--- src/rtl/apb_multi_slave_monitor_if.sv ---
// ---------------------------------------------------------------------------
// apb_multi_slave_monitor_if
// APB3/APB4 bridge-side bus bundle shared by a master, its slaves and any
// passive observers.
//   paddr    address                  psel     one select line per slave
//   penable  access phase             pwrite   1 = write
//   pwdata   write data               pstrb    write byte strobes
//   pready   slave ready              pslverr  slave error
// Modports: master (drives the request), slave (drives the response),
// monitor (observes everything and drives nothing).
// ---------------------------------------------------------------------------
interface apb_multi_slave_monitor_if #(
  parameter int ADDR_WIDTH = 32,
  parameter int DATA_WIDTH = 32,
  parameter int NUM_SEL    = 4
);
  localparam int STRB_W = DATA_WIDTH / 8;

  logic [ADDR_WIDTH-1:0] paddr;
  logic [NUM_SEL-1:0]    psel;
  logic                  penable;
  logic                  pwrite;
  logic [DATA_WIDTH-1:0] pwdata;
  logic [STRB_W-1:0]     pstrb;
  logic                  pready;
  logic                  pslverr;

  modport master  (output paddr, psel, penable, pwrite, pwdata, pstrb,
                   input  pready, pslverr);
  modport slave   (input  paddr, psel, penable, pwrite, pwdata, pstrb,
                   output pready, pslverr);
  modport monitor (input  paddr, psel, penable, pwrite, pwdata, pstrb,
                          pready, pslverr);
endinterface

--- src/rtl/apb_multi_slave_monitor.sv ---
// ---------------------------------------------------------------------------
// apb_multi_slave_monitor
// Passive APB3/APB4 protocol checker for a bus with NUM_SEL slave selects.
// Tracks the IDLE/SETUP/ACCESS transfer FSM, reports protocol violations as
// registered per-cycle pulses plus sticky bits, and keeps saturating
// transfer / error / wait-state statistics.
// Ports:
//   pclk, preset   clock, asynchronous active-high reset
//   apb            observed bus (monitor modport)
//   clr            synchronous clear of sticky bits, first_sel and counters
//   viol           per-cycle violation pulses (one cycle after the event)
//   viol_sticky    OR of viol since reset / clr
//   first_sel      psel index at first violation, all-ones = none / idle
//   wr_count, rd_count, err_count   completed writes, reads, slave errors
//   wait_max       largest wait-state count of any completed transfer
//   bus_state      tracked FSM: 00 IDLE, 01 SETUP, 10 ACCESS
// ---------------------------------------------------------------------------
module apb_multi_slave_monitor #(
  parameter int  ADDR_WIDTH  = 32,
  parameter int  DATA_WIDTH  = 32,
  parameter int  NUM_SEL     = 4,
  parameter int  TIMEOUT     = 100,
  parameter int  CNT_WIDTH   = 16,
  parameter int  CHECK_ALIGN = 1,
  localparam int STRB_W      = DATA_WIDTH / 8,
  localparam int SEL_W       = $clog2(NUM_SEL) + 1
) (
  input  logic                       pclk,
  input  logic                       preset,
  apb_multi_slave_monitor_if.monitor apb,
  input  logic                       clr,
  output logic [7:0]                 viol,
  output logic [7:0]                 viol_sticky,
  output logic [SEL_W-1:0]           first_sel,
  output logic [CNT_WIDTH-1:0]       wr_count,
  output logic [CNT_WIDTH-1:0]       rd_count,
  output logic [CNT_WIDTH-1:0]       err_count,
  output logic [CNT_WIDTH-1:0]       wait_max,
  output logic [1:0]                 bus_state
);

  typedef enum logic [1:0] {
    ST_IDLE   = 2'b00,
    ST_SETUP  = 2'b01,
    ST_ACCESS = 2'b10
  } state_t;

  localparam logic [CNT_WIDTH-1:0]  CNT_MAX    = '1;
  localparam logic [NUM_SEL-1:0]    SEL_ONE    = NUM_SEL'(1);
  localparam logic [ADDR_WIDTH-1:0] ALIGN_MASK = ADDR_WIDTH'(STRB_W - 1);

  // The FSM register follows the transfer one cycle behind the bus: it is
  // IDLE during a setup cycle, SETUP during the first access cycle and
  // ACCESS during every later access (wait) cycle. 'cur' is the phase of
  // the cycle currently on the bus.
  state_t st, st_n, cur;

  logic sel_any, completion;
  logic [7:0] viol_c;

  logic [ADDR_WIDTH-1:0] cap_addr;
  logic                  cap_write;
  logic [DATA_WIDTH-1:0] cap_wdata;
  logic [STRB_W-1:0]     cap_strb;
  logic [NUM_SEL-1:0]    cap_sel;
  logic [SEL_W-1:0]      cap_idx;
  logic [CNT_WIDTH-1:0]  wait_cnt;

  logic [7:0]           sticky_n;
  logic [SEL_W-1:0]     first_sel_n;
  logic [CNT_WIDTH-1:0] wr_n, rd_n, err_n, wmax_n;

  function automatic logic [CNT_WIDTH-1:0] sat_inc(input logic [CNT_WIDTH-1:0] v);
    return (v == CNT_MAX) ? v : v + 1'b1;
  endfunction

  assign sel_any   = |apb.psel;
  assign bus_state = st;

  // State register
  always_ff @(posedge pclk or posedge preset) begin
    // NOTE: sequential state uses non-blocking assignments so every register
    // samples the pre-edge values regardless of process ordering.
    if (preset) st <= ST_IDLE;
    else        st <= st_n;
  end

  // Phase of the current bus cycle
  always_comb begin
    // NOTE: every combinational output gets a default first so no path
    // leaves it unassigned and infers a latch.
    cur = st;
    if (st == ST_IDLE && sel_any && !apb.penable) cur = ST_SETUP;
    else if (st == ST_SETUP)                       cur = ST_ACCESS;
  end

  // Violation detection and completion
  always_comb begin
    viol_c     = '0;
    completion = (cur == ST_ACCESS) && sel_any && apb.penable && apb.pready;

    viol_c[0] = (apb.psel & (apb.psel - SEL_ONE)) != '0;
    viol_c[1] = (st == ST_IDLE) && apb.penable;
    viol_c[2] = (st == ST_SETUP) && !(apb.penable && apb.psel == cap_sel);
    viol_c[3] = (cur == ST_ACCESS) &&
                (apb.paddr != cap_addr || apb.pwrite != cap_write ||
                 apb.psel != cap_sel ||
                 (apb.pwrite && (apb.pwdata != cap_wdata || apb.pstrb != cap_strb)));
    // st == ACCESS means the previous cycle was a wait state
    viol_c[4] = (st == ST_ACCESS) && (!sel_any || !apb.penable);
    // Fires on the wait cycle that brings the counter to TIMEOUT, once only
    viol_c[5] = (cur == ST_ACCESS) && !apb.pready && wait_cnt != CNT_MAX &&
                (32'(wait_cnt) + 1 == TIMEOUT);
    viol_c[6] = apb.pslverr && !completion;
    viol_c[7] = (cur == ST_SETUP) &&
                ((CHECK_ALIGN != 0 && (apb.paddr & ALIGN_MASK) != '0) ||
                 (!apb.pwrite && apb.pstrb != '0));
  end

  // Next state: a broken handshake resynchronises on the current cycle,
  // treating it as a fresh setup if it looks like one.
  always_comb begin
    st_n = cur;
    if (viol_c[2] || viol_c[4])
      st_n = (sel_any && !apb.penable) ? ST_SETUP : ST_IDLE;
    else if (cur == ST_ACCESS && apb.pready)
      st_n = ST_IDLE;
  end

  // Index of the captured select line (all-ones when none captured)
  always_comb begin
    cap_idx = '1;
    for (int i = 0; i < NUM_SEL; i++)
      if (cap_sel[i]) cap_idx = SEL_W'(i);
  end

  // Next values of status and statistics: clr applies first, then this
  // cycle's events, so a violation or completion coinciding with clr is kept.
  always_comb begin
    sticky_n    = (clr ? 8'h00 : viol_sticky) | viol_c;
    first_sel_n = clr ? '1 : first_sel;
    if ((clr || viol_sticky == 8'h00) && viol_c != 8'h00)
      first_sel_n = (st == ST_IDLE) ? '1 : cap_idx;

    wr_n   = clr ? '0 : wr_count;
    rd_n   = clr ? '0 : rd_count;
    err_n  = clr ? '0 : err_count;
    wmax_n = clr ? '0 : wait_max;
    if (completion) begin
      if (apb.pwrite) wr_n = sat_inc(wr_n);
      else            rd_n = sat_inc(rd_n);
      if (apb.pslverr) err_n = sat_inc(err_n);
      if (wait_cnt > wmax_n) wmax_n = wait_cnt;
    end
  end

  // Capture, wait counter and registered outputs
  always_ff @(posedge pclk or posedge preset) begin
    if (preset) begin
      // NOTE: the capture registers are reset too, so the first access
      // compare after reset never sees X values.
      cap_addr    <= '0;
      cap_write   <= 1'b0;
      cap_wdata   <= '0;
      cap_strb    <= '0;
      cap_sel     <= '0;
      wait_cnt    <= '0;
      viol        <= '0;
      viol_sticky <= '0;
      first_sel   <= '1;
      wr_count    <= '0;
      rd_count    <= '0;
      err_count   <= '0;
      wait_max    <= '0;
    end else begin
      if (st_n == ST_SETUP) begin
        cap_addr  <= apb.paddr;
        cap_write <= apb.pwrite;
        cap_wdata <= apb.pwdata;
        cap_strb  <= apb.pstrb;
        cap_sel   <= apb.psel;
        wait_cnt  <= '0;
      end else if (cur == ST_ACCESS && !apb.pready) begin
        wait_cnt <= sat_inc(wait_cnt);
      end
      viol        <= viol_c;
      viol_sticky <= sticky_n;
      first_sel   <= first_sel_n;
      wr_count    <= wr_n;
      rd_count    <= rd_n;
      err_count   <= err_n;
      wait_max    <= wmax_n;
    end
  end

endmodule

--- src/flat_wrapper.sv ---
// flat-port wrapper written by rule: the top's interface ports become plain ports
module apb_multi_slave_monitor_flat 
#(
  parameter int  ADDR_WIDTH  = 32,
  parameter int  DATA_WIDTH  = 32,
  parameter int  NUM_SEL     = 4,
  parameter int  TIMEOUT     = 100,
  parameter int  CNT_WIDTH   = 16,
  parameter int  CHECK_ALIGN = 1,
  localparam int STRB_W      = DATA_WIDTH / 8,
  localparam int SEL_W       = $clog2(NUM_SEL) + 1
)
  (pclk, preset, clr, viol, viol_sticky, first_sel, wr_count, rd_count, err_count, wait_max, bus_state, apb_paddr, apb_psel, apb_penable, apb_pwrite, apb_pwdata, apb_pstrb, apb_pready, apb_pslverr);
  apb_multi_slave_monitor_if #(.ADDR_WIDTH(ADDR_WIDTH), .DATA_WIDTH(DATA_WIDTH), .NUM_SEL(NUM_SEL)) apb_i ();
  input  logic pclk;
  input  logic preset;
  input  logic clr;
  output logic [7:0] viol;
  output logic [7:0] viol_sticky;
  output logic [SEL_W-1:0] first_sel;
  output logic [CNT_WIDTH-1:0] wr_count;
  output logic [CNT_WIDTH-1:0] rd_count;
  output logic [CNT_WIDTH-1:0] err_count;
  output logic [CNT_WIDTH-1:0] wait_max;
  output logic [1:0] bus_state;
  input wire logic [$bits(apb_i.paddr)-1:0] apb_paddr;
  input wire logic [$bits(apb_i.psel)-1:0] apb_psel;
  input wire logic [$bits(apb_i.penable)-1:0] apb_penable;
  input wire logic [$bits(apb_i.pwrite)-1:0] apb_pwrite;
  input wire logic [$bits(apb_i.pwdata)-1:0] apb_pwdata;
  input wire logic [$bits(apb_i.pstrb)-1:0] apb_pstrb;
  input wire logic [$bits(apb_i.pready)-1:0] apb_pready;
  input wire logic [$bits(apb_i.pslverr)-1:0] apb_pslverr;
  assign apb_i.paddr = apb_paddr;
  assign apb_i.psel = apb_psel;
  assign apb_i.penable = apb_penable;
  assign apb_i.pwrite = apb_pwrite;
  assign apb_i.pwdata = apb_pwdata;
  assign apb_i.pstrb = apb_pstrb;
  assign apb_i.pready = apb_pready;
  assign apb_i.pslverr = apb_pslverr;
  apb_multi_slave_monitor #(.ADDR_WIDTH(ADDR_WIDTH), .DATA_WIDTH(DATA_WIDTH), .NUM_SEL(NUM_SEL), .TIMEOUT(TIMEOUT), .CNT_WIDTH(CNT_WIDTH), .CHECK_ALIGN(CHECK_ALIGN)) u_core (.pclk(pclk), .preset(preset), .apb(apb_i), .clr(clr), .viol(viol), .viol_sticky(viol_sticky), .first_sel(first_sel), .wr_count(wr_count), .rd_count(rd_count), .err_count(err_count), .wait_max(wait_max), .bus_state(bus_state));
endmodule
--- config.mk ---
export PLATFORM = asap7
export DESIGN_NAME = apb_multi_slave_monitor_flat
export DESIGN_NICKNAME = d
export VERILOG_FILES = /design/src/rtl/apb_multi_slave_monitor_if.sv /design/src/rtl/apb_multi_slave_monitor.sv /design/src/flat_wrapper.sv
export SDC_FILE = /design/constraint.sdc
export NUM_CORES = 1
export LEC_CHECK = 0
export BUFFER_PORTS_ARGS = -buffer_cell BUFx4_ASAP7_75t_R
export CORE_AREA = 1 1 20.2 20.4
export CORNER = BC
export DETAILED_ROUTE_END_ITERATION = 6
export DIE_AREA = 0 0 21.2 21.4
export HOLD_SLACK_MARGIN = 15.0
export PLACE_DENSITY = 0.62
export SYNTH_ARGS = -nofsm -noshare
export SYNTH_HDL_FRONTEND = slang
export SYNTH_SLANG_ARGS = --single-unit
--- constraint.sdc ---
# times in ps, capacitances in fF
create_clock -name pclk -period 780 [get_ports pclk]
set_input_delay 156 -clock pclk [delete_from_list [all_inputs] [get_ports pclk]]
set_output_delay 156 -clock pclk [all_outputs]
set_load 0.5 [all_outputs]
* Word-level counts from Yosys, hierarchy flattened *
Cells that the tools add are included.

cells by class
  add/sub/neg operators = 6
  order comparisons = 1
  eq/ne operators = 18
  muxes and demuxes = 31
  bitwise operators = 2
  reduce and logical (&&, ||, !) cells = 44

operators with widths
  kind                   count
  $mux 16                18
  $add 16x1->16 const B  4
  $eq 16x16->1 const B   4
  $ne 32x32->1           2
  $eq 32x7->1 const B    1
  $reduce_bool 32->1     1
  $mux 3                 7
  $logic_and 1x1->1      20
  $add 16x1->17 const B  1
  $gt 16x16->1           1
  $ne 16x16->1 const B   1
  $logic_not 8->1        1
  $logic_or 1x1->1       8
  $mux 2                 4
  $mux 8                 1
  $ne 4x4->1             2
  $or 8x8->8             1
  $reduce_bool 4->1      2
  $reduce_bool 8->1      1
  $eq 2x1->1 const B     3
  $logic_not 1->1        6
  $and 4x4->4            1
  $eq 2x2->1 const B     2
  $eq 4x4->1             1
  other kinds (8)        9

word-level totals
  flip-flop bits (word level) = 174

* Depth between registers and ports, before layout *
Gate-level depths: netlist (run 1).

  word-level depth = 13
  mapped depth = 10
  gate-level depth less buffers = 7

* Worst setup path after synthesis (run 1) *
No wires, ideal clock.

  path kind = input -> register
  start = input port clr
  end = register u_core.rd_count[13]
  arrival time = 361.4 ps
  required time = 765.5 ps
  slack = 404.0 ps
  stages on the path = 9
  path through = BUFx3 -> OR5x1 -> OR4x1 -> OAI21x1 -> OR5x1 -> BUFx3 -> OR5x1 -> XNOR2x1 -> AND2x4

on the way
  word-level cells in the longest chain between the ends = 5
  elaborated cells on any way between the ends = 6
  classes of those cells = add/sub: 1; eq/ne: 1; mux: 4

RTL lines
  element                                               line                            source
  start: declaration                                    flat_wrapper.sv:17              input logic clr;
  $mux 16 *                                             apb_multi_slave_monitor.sv:146  rd_n = clr ? '0 : rd_count;
  $add 16x1->16 / $eq 16x16->1 (equally long branches)  apb_multi_slave_monitor.sv:74   return (v == CNT_MAX) ? v : v + 1'b1;
  $mux 16                                               apb_multi_slave_monitor.sv:74
  $mux 16                                               apb_multi_slave_monitor.sv:150  if (apb.pwrite) wr_n = sat_inc(wr_n);
  $mux 16 *                                             apb_multi_slave_monitor.sv:149  if (completion) begin
  via u_core.rd_n[13]                                   apb_multi_slave_monitor.sv:71   logic [CNT_WIDTH-1:0] wr_n, rd_n, err_n, wmax_n;
  end signal: assignment                                apb_multi_slave_monitor.sv:190  rd_count <= rd_n;
  end: declaration                                      apb_multi_slave_monitor.sv:36   output logic [CNT_WIDTH-1:0] rd_count,

The timed path passes the listed nets; every way through them passes the cells marked *.
A chain may end at the register's enable or synchronous reset.

* Final worst setup path (run 1) *
  start = input port clr
  end = register u_core.wait_max[13]

on the way
  word-level cells in the longest chain between the ends = 4

RTL lines
  element                 line                            source
  $mux 16 *               apb_multi_slave_monitor.sv:148  wmax_n = clr ? '0 : wait_max;
  $gt 16x16->1            apb_multi_slave_monitor.sv:153  if (wait_cnt > wmax_n) wmax_n = wait_cnt;
  $mux 16                 apb_multi_slave_monitor.sv:153
  $mux 16 *               apb_multi_slave_monitor.sv:149
  via u_core.wmax_n[13]   apb_multi_slave_monitor.sv:71
  end signal: assignment  apb_multi_slave_monitor.sv:192  wait_max <= wmax_n;
  end: declaration        apb_multi_slave_monitor.sv:38   output logic [CNT_WIDTH-1:0] wait_max,

Marked as above.

==> results of run 1 <==
[worst max-delay path: stages]
cell and delay, ps:
BUFx4 39, INVx2 85, OA21x2 37, OR3x1 26, AOI22x1 14, AO31x2 43
AO31x2 49, AO32x1 22
[worst min-delay path by stage]
stage,from,endpoint,slack [ps],cells past startpoint
CTS,u_core.first_sel[0],u_core.first_sel[0],39,1
global route,u_core.first_sel[0],u_core.first_sel[0],39,1
global placement,u_core.first_sel[1],u_core.first_sel[1],38,1
floorplan,u_core.first_sel[0],u_core.first_sel[0],37,1
detailed placement,u_core.first_sel[0],u_core.first_sel[0],39,1
finish,u_core.first_sel[0],u_core.first_sel[0],39,1
[stage by stage]
step / setup WS [ps] / cell area [um^2] / hold WS, ps / total power [mW]
6_report: 292.6 / 174.9 / 38.73 / 0.9842
5_1_grt: 285.6 / 174.9 / 38.77 / 1.013
4_1_cts: 321.0 / 174.9 / 38.71 / 0.9849
3_5_place_dp: 255.5 / 169.3 / 38.54 / 0.6978
3_3_place_gp: 259.6 / 169.3 / 38.45 / 0.6956
2_1_floorplan: 170.6 / 152.2 / 37.17 / 0.6429
[logic make-up (layout without fill, tap and decap cells)]
group	Yosys count	in the layout	synth area share (%)
simple gates	330	330	21.25
compound gates	211	211	16.69
flops	174	174	45.62
buf+inv	169	315	6.312
xor+xnor	90	90	10.01
fa+ha+maj	1	1	0.09075
other cells	1	174	0.03025
[synthesized netlist by cell type, types with 13 or more instances]
cell         number  area (um^2)
DFFASRHQNx1     174        65.96
INVx1           117        5.118
NAND2x1         108        9.448
OA21x2           88        8.981
XOR2x2           54        8.661
BUFx2            45        3.281
NOR2x1           45        3.937
AO21x1           38        3.324
XNOR2x2          33        5.293
OR3x1            29        2.537
AND3x1           28        2.449
OR2x2            28        2.449
AND4x1           25        2.552
OR4x1            21        2.143
AO32x1           19        2.216
AND2x2           18        1.575
OAI21x1          13        1.516
[layout make-up]
| cell class | count | area, um^2 |
|---|---|---|
| Multi-Input combinational cell | 632 | 69.46 |
| Timing Repair Buffer | 165 | 16.93 |
| Sequential cell | 174 | 65.96 |
| Clock buffer | 20 | 3.747 |
| Clock inverter | 12 | 1.852 |
| Inverter | 118 | 5.205 |
| Tie cell | 174 | 7.611 |
| Tap cell | 142 | 4.141 |
| Fill cell | 1881 | 192.6 |
[layer usage]
layer	part of all wire, %	vias up	GRT usage (%)
M7	0	-	0
M3	48	509	15.69
M4	8.8	87	3.129
M6	0	0	0
M5	2.4	0	1.895
M1	-	3731	-
M2	41	5728	18.88
[report_power, final]
group          internal, mW  switching [mW]  total, mW
logic                 0.179           0.126      0.305
clock network         0.145           0.143      0.288
registers             0.331          0.0600      0.391
[state kept, by name (all words and copies together), names as in the netlist]
name / flops
u_core.first_sel: 3
u_core.wr_count: 16
u_core.cap_wdata: 32
u_core.cap_addr: 32
u_core.bus_state: 2
u_core.wait_max: 16
u_core.cap_sel: 4
u_core.wait_cnt: 16
u_core.cap_strb: 4
u_core.viol: 8
u_core.cap_write: 1
u_core.viol_sticky: 8
u_core.rd_count: 16
u_core.err_count: 16
==> results.json, run 1 <==
{
  "drv_slew": 61,
  "cts_resized": 0,
  "clk_latency_ps": 65,
  "drtPass1Iterations": 4,
  "crit_path_max_fanout": 64,
  "critPathLaunchType": "input port",
  "post_drt_wl_per_cell_um": 2.103,
  "grt-ovfl-total": 0,
  "cts_buffer_depth": 2,
  "reg2reg_depth": 4,
  "final_cell_mix": "174 x DFFASRHQNx1, 174 x TIEHIx1, 164 x BUFx4",
  "cts_sinks": 174,
  "path_clk_slew_ps": 14,
  "synthArstFlopShare_pct": 100.0,
  "critPathCaptureType": "flip-flop",
  "vias_per_cell": 6.997,
  "drive_above_1_share_pct": 34.75,
  "drtIter0Drc": 216,
  "fin_tns_setup_ps": 0,
  "worst_slew_pin_slew_ps": 363.8,
  "violations": "slew limit",
  "grt_pass1_vias": 9122,
  "tritoncts": "built",
  "setup_viol": 0,
  "cts_root_buf": "BUFx4",
  "finalClockSkew_ps": 5.224,
  "worstHoldPathType": "flip-flop to flip-flop",
  "required_ps": 825,
  "row_count": 71,
  "ys_types": 44,
  "numCtsBuffers": 17,
  "crit_path_end": "u_core.wait_max[13]",
  "drv_cap": 0,
  "finalCriticalPeriod_ps": 487.4,
  "ys_seq_area_share_pct": 45.62,
  "htreeDepth": 4,
  "ir_drop_mv": 1.738,
  "io_buffers": 163,
  "p_per_area_nw_per_um2": 5627,
  "critPathKind": "input port to flip-flop",
  "syn_avg_cell_area_um2": 0.1481,
  "insertedDiodeCount": 0,
  "dr_wl_m4_um": 266,
  "die_x_um": 21.20,
  "dp_hpwl_um": 2205,
  "dp.cells": 1405,
  "drc": 0,
  "die_area_um2": 453.7,
  "io_pins": 164,
  "outcome": "complete, but fails checks",
  "r2r_slack_ps": 423,
  "core_area_um2": 367.5,
  "cp.arrival_ps": 532,
  "finalHoldViolCount": 0,
  "critPathLaunch": "clr",
  "rsz0062_at_grt": "no",
  "dr_wl_m3_um": 1438,
  "die_y_um": 21.40,
  "yosys_register_bits": 174,
  "drt-m2-wl_um": 1243,
  "p_leak_nw": 93.13,
  "vias": 10055,
  "min_period_over_period_pct": 62.48,
  "grt_start_max_net_pins": 139,
  "r2r-end": "u_core.cap_addr[13]",
  "areaGrowthSynthToFinish_pct": 20.96,
  "stdcell_count": 1437,
  "grtUsageTotal_pct": 8.071,
  "ant_nets": 0,
  "hold_buffers": 0,
  "r2r_start": "u_core.bus_state[1]",
  "relSlewSlack_pct": -13.70,
  "gp_congestion": 0.5581,
  "synthFlopType": "DFFASRHQNx1",
  "syn-instance-count": 976,
  "synth.cell_area_um2": 144.6,
  "final_util_pct": 47.59,
  "start_util_pct": 39.35,
  "fmax_ghz": 2.052,
  "wirelength_um": 3022,
  "grt_pass1_wl_um": 4736,
  "layout.nets": 1361,
  "postCtsSetupRepairBufs": 0,
  "yosysWarnings": 1
}
Power figures use the tool's default switching activity.
==> run 2: changes to the inputs <==
==> constraint.sdc (replaced) <==
# times in ps, capacitances in fF
create_clock -name pclk -period 479 [get_ports pclk]
set_input_delay 95.8 -clock pclk [delete_from_list [all_inputs] [get_ports pclk]]
set_output_delay 95.8 -clock pclk [all_outputs]
set_load 0.5 [all_outputs]
==> run 2 against run 1 <==
Effect of this change: the run now ends clean; total power increased by 64%; via count decreased by 0.44%; largest cell class unchanged; worst setup slack got worse by 140 ps; worst hold slack improved by 0.26 ps; clock power increased by 69%; non-clock buffer count increased by 9; cell area increased by 0.35%; final cell count increased by 0.63%; sequential power increased by 63%; global-route usage increased by 0.11 points; combinational power increased by 61%.
==> results.json, run 2 (synthesis gave the netlist of run 1 again) <==
{
  "outcome": "finished, final reports clean",
  "postCtsSetupRepairBufs": 0,
  "pwr-share-clk_pct": 30.1,
  "rsz0062_at_grt": "no",
  "insertedDiodeCount": 0,
  "drive_above_1_share_pct": 35.20,
  "dp.cells": 1414,
  "worst_slew_pin_slew_ps": 319.5,
  "vias": 10011,
  "grt_pass1_vias": 9105,
  "cts_sinks": 174,
  "die_y_um": 21.40,
  "hold_buffers": 0,
  "die_area_um2": 453.7,
  "stdcell_count": 1446,
  "dp_hpwl_um": 2251,
  "critPathLaunchType": "input port",
  "layout.nets": 1370,
  "required_ps": 525,
  "setup_viol": 0,
  "power_switching_uw": 526.8,
  "die_x_um": 21.20,
  "drtPass1Iterations": 4,
  "whs_ps": 38.99,
  "p_per_area_nw_per_um2": 9201,
  "cts_root_buf": "BUFx4",
  "tritoncts": "built",
  "wirelength_um": 3026,
  "drv_slew": 0,
  "io_pins": 164,
  "ant_nets": 0,
  "path_clk_slew_ps": 13,
  "grt-ovfl-total": 0,
  "comb_power_share_pct": 30.4,
  "swShare_pct": 32.62,
  "pwr-share-seq_pct": 39.4,
  "numCtsBuffers": 17,
  "drv_cap": 0,
  "fin_tns_setup_ps": 0,
  "largestRegisters": "u_core.cap_addr: 32 flops, u_core.cap_wdata: 32 flops",
  "relSlewSlack_pct": 0.1552,
  "clk_latency_ps": 65,
  "areaGrowthSynthToFinish_pct": 21.39,
  "crit_path_max_fanout": 36,
  "grt_start_max_net_pins": 92,
  "post_drt_wl_per_cell_um": 2.093,
  "final_cell_mix": "174 x DFFASRHQNx1, 174 x TIEHIx1, 164 x BUFx4",
  "row_count": 71,
  "drc": 0,
  "min_period_over_period_pct": 67.42,
  "ir_drop_mv": 3.017,
  "gp_congestion": 0.5387,
  "p_leak_nw": 94.05,
  "grt_pass1_wl_um": 4791,
  "finalHoldViolCount": 0,
  "grtUsageTotal_pct": 8.184,
  "start_util_pct": 39.35,
  "critPathKind": "input port to flip-flop",
  "finalClockSkew_ps": 4.280,
  "finalCriticalPeriod_ps": 323.0,
  "drtIter0Drc": 262,
  "cp.arrival_ps": 369,
  "fmax_ghz": 3.096,
  "io_buffers": 163,
  "critPathCaptureType": "flip-flop",
  "cts_resized": 0,
  "core_area_um2": 367.5,
  "p_int_mw": 1.088,
  "cts_buffer_depth": 2,
  "worstHoldPathType": "flip-flop to flip-flop",
  "htreeDepth": 4,
  "vias_per_cell": 6.923
}
## run 2: cell types whose count changed in the layout (fill, tap and decap cells not counted)
cell | before | now
BUFx12 | 1 | 3
BUFx2 | 2 | 1
BUFx3 | 0 | 9
BUFx8 | 0 | 1
CKINVDCx6p67 | 2 | 0
INVx4 | 2 | 5
INVx5 | 5 | 2
## run 2: metrics by stage
stage	utilization, %	total power [mW]	cell area [um^2]	setup WS [ps]
finish	47.76	1.615	175.5	156.0
global route	47.76	1.669	175.5	153.1
CTS	47.76	1.626	175.5	165.3
detailed placement	46.29	1.138	170.1	101.8
global placement	46.29	1.136	170.1	103.6
floorplan	-	1.044	152.2	153.4
## run 2: area by class of cell
cell class / count / area (um^2)
clock buffer: 22 / 4.316
clock inverter: 10 / 1.094
fill: 1957 / 192.0
inverter: 118 / 5.220
multi-input combinational: 632 / 69.46
sequential: 174 / 65.96
tap: 142 / 4.141
tie: 174 / 7.611
timing repair buffer: 174 / 17.71
## run 2: worst paths after layout
check | from | end | slack [ps] | depth (start not counted)
max in group asynchronous | preset | u_core.cap_wdata[15] | 256 | 3
worst min register to register | u_core.first_sel[0] | u_core.first_sel[0] | 39 | 1
worst max register to register | u_core.wait_cnt[14] | u_core.wait_max[3] | 161 | 7
min in group asynchronous | preset | u_core.wait_cnt[1] | 47 | 2
worst min-delay path | u_core.first_sel[0] | u_core.first_sel[0] | 39 | 1
worst max-delay path | clr | u_core.err_count[10] | 156 | 9
## run 2: power groups by stage
stage	combinational, mW	clock, mW	sequential, mW
after global routing	0.515	0.511	0.643
after floorplan	0.418	0	0.626
after detailed placement	0.492	0	0.646
after CTS	0.494	0.495	0.637
after global placement	0.490	0	0.646
final	0.491	0.487	0.637
## run 2: worst max-delay path: stages
cell     delay, ps
BUFx4           33
BUFx3           39
OR5x1           40
OR4x1           32
OA211x2         32
NAND2x1         21
OR3x1           24
XNOR2x2         28
NOR2x1           7
## run 2: per-layer routing
| metal | global-route usage, % | vias to the layer above | routed length [um] |
|---|---|---|---|
| M7 | 0 | - | 0 |
| M6 | 0 | 0 | 0 |
| M5 | 2.234 | 2 | 84 |
| M4 | 3.282 | 92 | 292 |
| M3 | 15.47 | 510 | 1431 |
| M2 | 19.30 | 5659 | 1217 |
| M1 | - | 3748 | - |
==> run 3: changes to the inputs <==
--- a/config.mk
+++ b/config.mk
@@ -11,7 +11,7 @@
 export DETAILED_ROUTE_END_ITERATION = 6
 export DIE_AREA = 0 0 21.2 21.4
 export HOLD_SLACK_MARGIN = 15.0
-export PLACE_DENSITY = 0.62
+export PLACE_DENSITY = 0.64
 export SYNTH_ARGS = -nofsm -noshare
 export SYNTH_HDL_FRONTEND = slang
 export SYNTH_SLANG_ARGS = --single-unit
==> constraint.sdc (replaced) <==
# times in ps, capacitances in fF
create_clock -name pclk -period 293 [get_ports pclk]
set_input_delay 58.6 -clock pclk [delete_from_list [all_inputs] [get_ports pclk]]
set_output_delay 58.6 -clock pclk [all_outputs]
set_load 0.5 [all_outputs]
==> run 3 against run 2 <==
Effect of this change: critical path depth down 2; sequential share of layout area down 1.6 points; register-to-register slack worse by 130 ps; die area unchanged; clock power up 52%; non-clock buffer count up 101; cell area up 4.4%; combinational power up 77%; count of clock-buffer cells in the layout up 2; worst setup slack worse by 130 ps; global-route usage up 0.32 points; total power up 63%; critical endpoint is now u_core.wait_max[12].
==> results.json, run 3 (synthesis gave the netlist of run 1 again) <==
{
  "grt-ovfl-total": 0,
  "finalClockSkew_ps": 4.127,
  "fin_tns_setup_ps": 0,
  "critPathCaptureType": "flip-flop",
  "cp.arrival_ps": 315,
  "drv_slew": 0,
  "whs_ps": 19.88,
  "ant_nets": 0,
  "core_area_um2": 367.5,
  "max_stage_delay_ps": 56,
  "path_clk_slew_ps": 13,
  "cp.buffers_inverters": 0,
  "vias_per_cell": 6.786,
  "cts_sinks": 174,
  "rsz0062_at_grt": "no",
  "grtUsageTotal_pct": 8.508,
  "p_per_area_nw_per_um2": 14360,
  "drc": 0,
  "p_int_mw": 1.791,
  "p_total_mw": 2.632,
  "crit_path_cell_trace": "XOR2x2 -> OR4x1 -> OA211x2 -> AO21x1 -> AO21x1 -> NAND3x1 -> AO32x1",
  "final_cell_mix": "174 x DFFASRHQNx1, 174 x TIEHIx1, 164 x BUFx4",
  "die_area_um2": 453.7,
  "stdcell_count": 1544,
  "cpMostUsedCell": "AO21x1",
  "io_pins": 164,
  "pwr-share-clk_pct": 28.1,
  "largestRegisters": "u_core.cap_addr: 32 flops, u_core.cap_wdata: 32 flops",
  "setup_viol": 0,
  "dp.cells": 1442,
  "post_drt_wl_per_cell_um": 2.022,
  "outcome": "finished, final reports clean",
  "worstHoldPathType": "input port to flip-flop",
  "postPlaceCellArea_um2": 173.3,
  "critPathKind": "flip-flop to flip-flop",
  "row_count": 71,
  "grt_pass1_vias": 9635,
  "die_x_um": 21.20,
  "cts_buffer_depth": 2,
  "pwr-share-seq_pct": 38.8,
  "insertedDiodeCount": 0,
  "grt_pass1_wl_um": 4989,
  "drive_above_1_share_pct": 39.73,
  "r2r_slack_ps": 26,
  "tritoncts": "built",
  "clk_latency_ps": 66,
  "cp_top_family": "compound AO/OA/AOI/OAI gates",
  "grt_start_max_net_pins": 73,
  "critPathLaunchType": "flip-flop",
  "areaGrowthSynthToFinish_pct": 26.75,
  "p_leak_nw": 101.1,
  "final_util_pct": 49.87,
  "ir_drop_mv": 5.430,
  "setup_ws_ps": 26.36,
  "finalCriticalPeriod_ps": 266.6,
  "worst_slew_pin_slew_ps": 107.8,
  "crit_path_max_fanout": 16,
  "start_util_pct": 39.35,
  "required_ps": 341,
  "drtIter0Drc": 207,
  "drtPass1Iterations": 4,
  "wirelength_um": 3122,
  "relSlewSlack_pct": 66.32,
  "finalHoldViolCount": 0,
  "crit_path_top_delay_cell": "DFFASRHQNx1",
  "htreeDepth": 4,
  "swShare_pct": 31.93,
  "layout.nets": 1471,
  "comb_power_share_pct": 33.1,
  "vias": 10478,
  "drv_cap": 0,
  "numCtsBuffers": 17,
  "power_switching_uw": 840.4,
  "gp_congestion": 0.5542,
  "dp_hpwl_um": 2339,
  "place_worst_setup_slack_ps": 2.278,
  "fin_area_um2": 183.3,
  "fmax_ghz": 3.750,
  "cts_root_buf": "BUFx4",
  "die_y_um": 21.40,
  "min_period_over_period_pct": 91.00,
  "io_buffers": 163
}
run 3: cell types whose count changed in the layout (fill, tap and decap cells not counted), sizes merged:
cell / before / now
BUF: 196 / 299
INV: 127 / 123
CKINVDC: 1 / 0
run 3: worst register-to-register path, stage delays in order (launching register included):
cell,delay (ps)
DFFASRHQNx1,56
XOR2x2,28
OR4x1,25
OA211x2,32
AO21x1,21
AO21x1,22
NAND3x1,40
AO32x1,28
run 3: power by group through the flow:
stage | clock network, mW | registers (mW) | logic [mW]
finish | 0.739 | 1.02 | 0.871
global route | 0.779 | 1.03 | 0.914
CTS | 0.754 | 1.02 | 0.875
detailed placement | 0 | 1.04 | 0.850
global placement | 0 | 1.04 | 0.846
floorplan | 0 | 1.02 | 0.683
run 3: cell type report:
type	count	area (um^2)
Clock inverter	5	0.4082
Multi-Input combinational cell	632	69.46
Sequential cell	174	65.96
Tie cell	174	7.611
Fill cell	1878	184.2
Timing Repair Buffer	275	26.19
Tap cell	142	4.141
Inverter	118	5.220
Clock buffer	24	4.287
run 3: layer usage:
metal	routed length [um]	up-vias	share of wire [%]	track usage, %
M2	1273	5874	41	20.43
M5	88	2	2.8	2.315
M6	1	0	0.032	0
M7	0	-	0	0
M4	287	96	9.2	2.942
M3	1471	559	47	16.15
M1	-	3947	-	-
run 3: path summary, 6_finish.rpt:
check	start	end	cells past startpoint
min in group asynchronous	preset	u_core.wait_cnt[1]	3
max	u_core.wait_cnt[14]	u_core.wait_max[12]	7
max reg2reg	u_core.wait_cnt[14]	u_core.wait_max[12]	7
min	apb_pready	u_core.bus_state[1]	3
min reg2reg	u_core.first_sel[1]	u_core.first_sel[1]	1
max in group asynchronous	preset	u_core.cap_wdata[1]	4
run 3: what timing repair did:
item	in CTS	in global routing
endpoints found under the hold margin	88	0
gates resized for setup	0	0
setup endpoints to repair	0	0
setup buffers	0	0
hold buffers	73	0
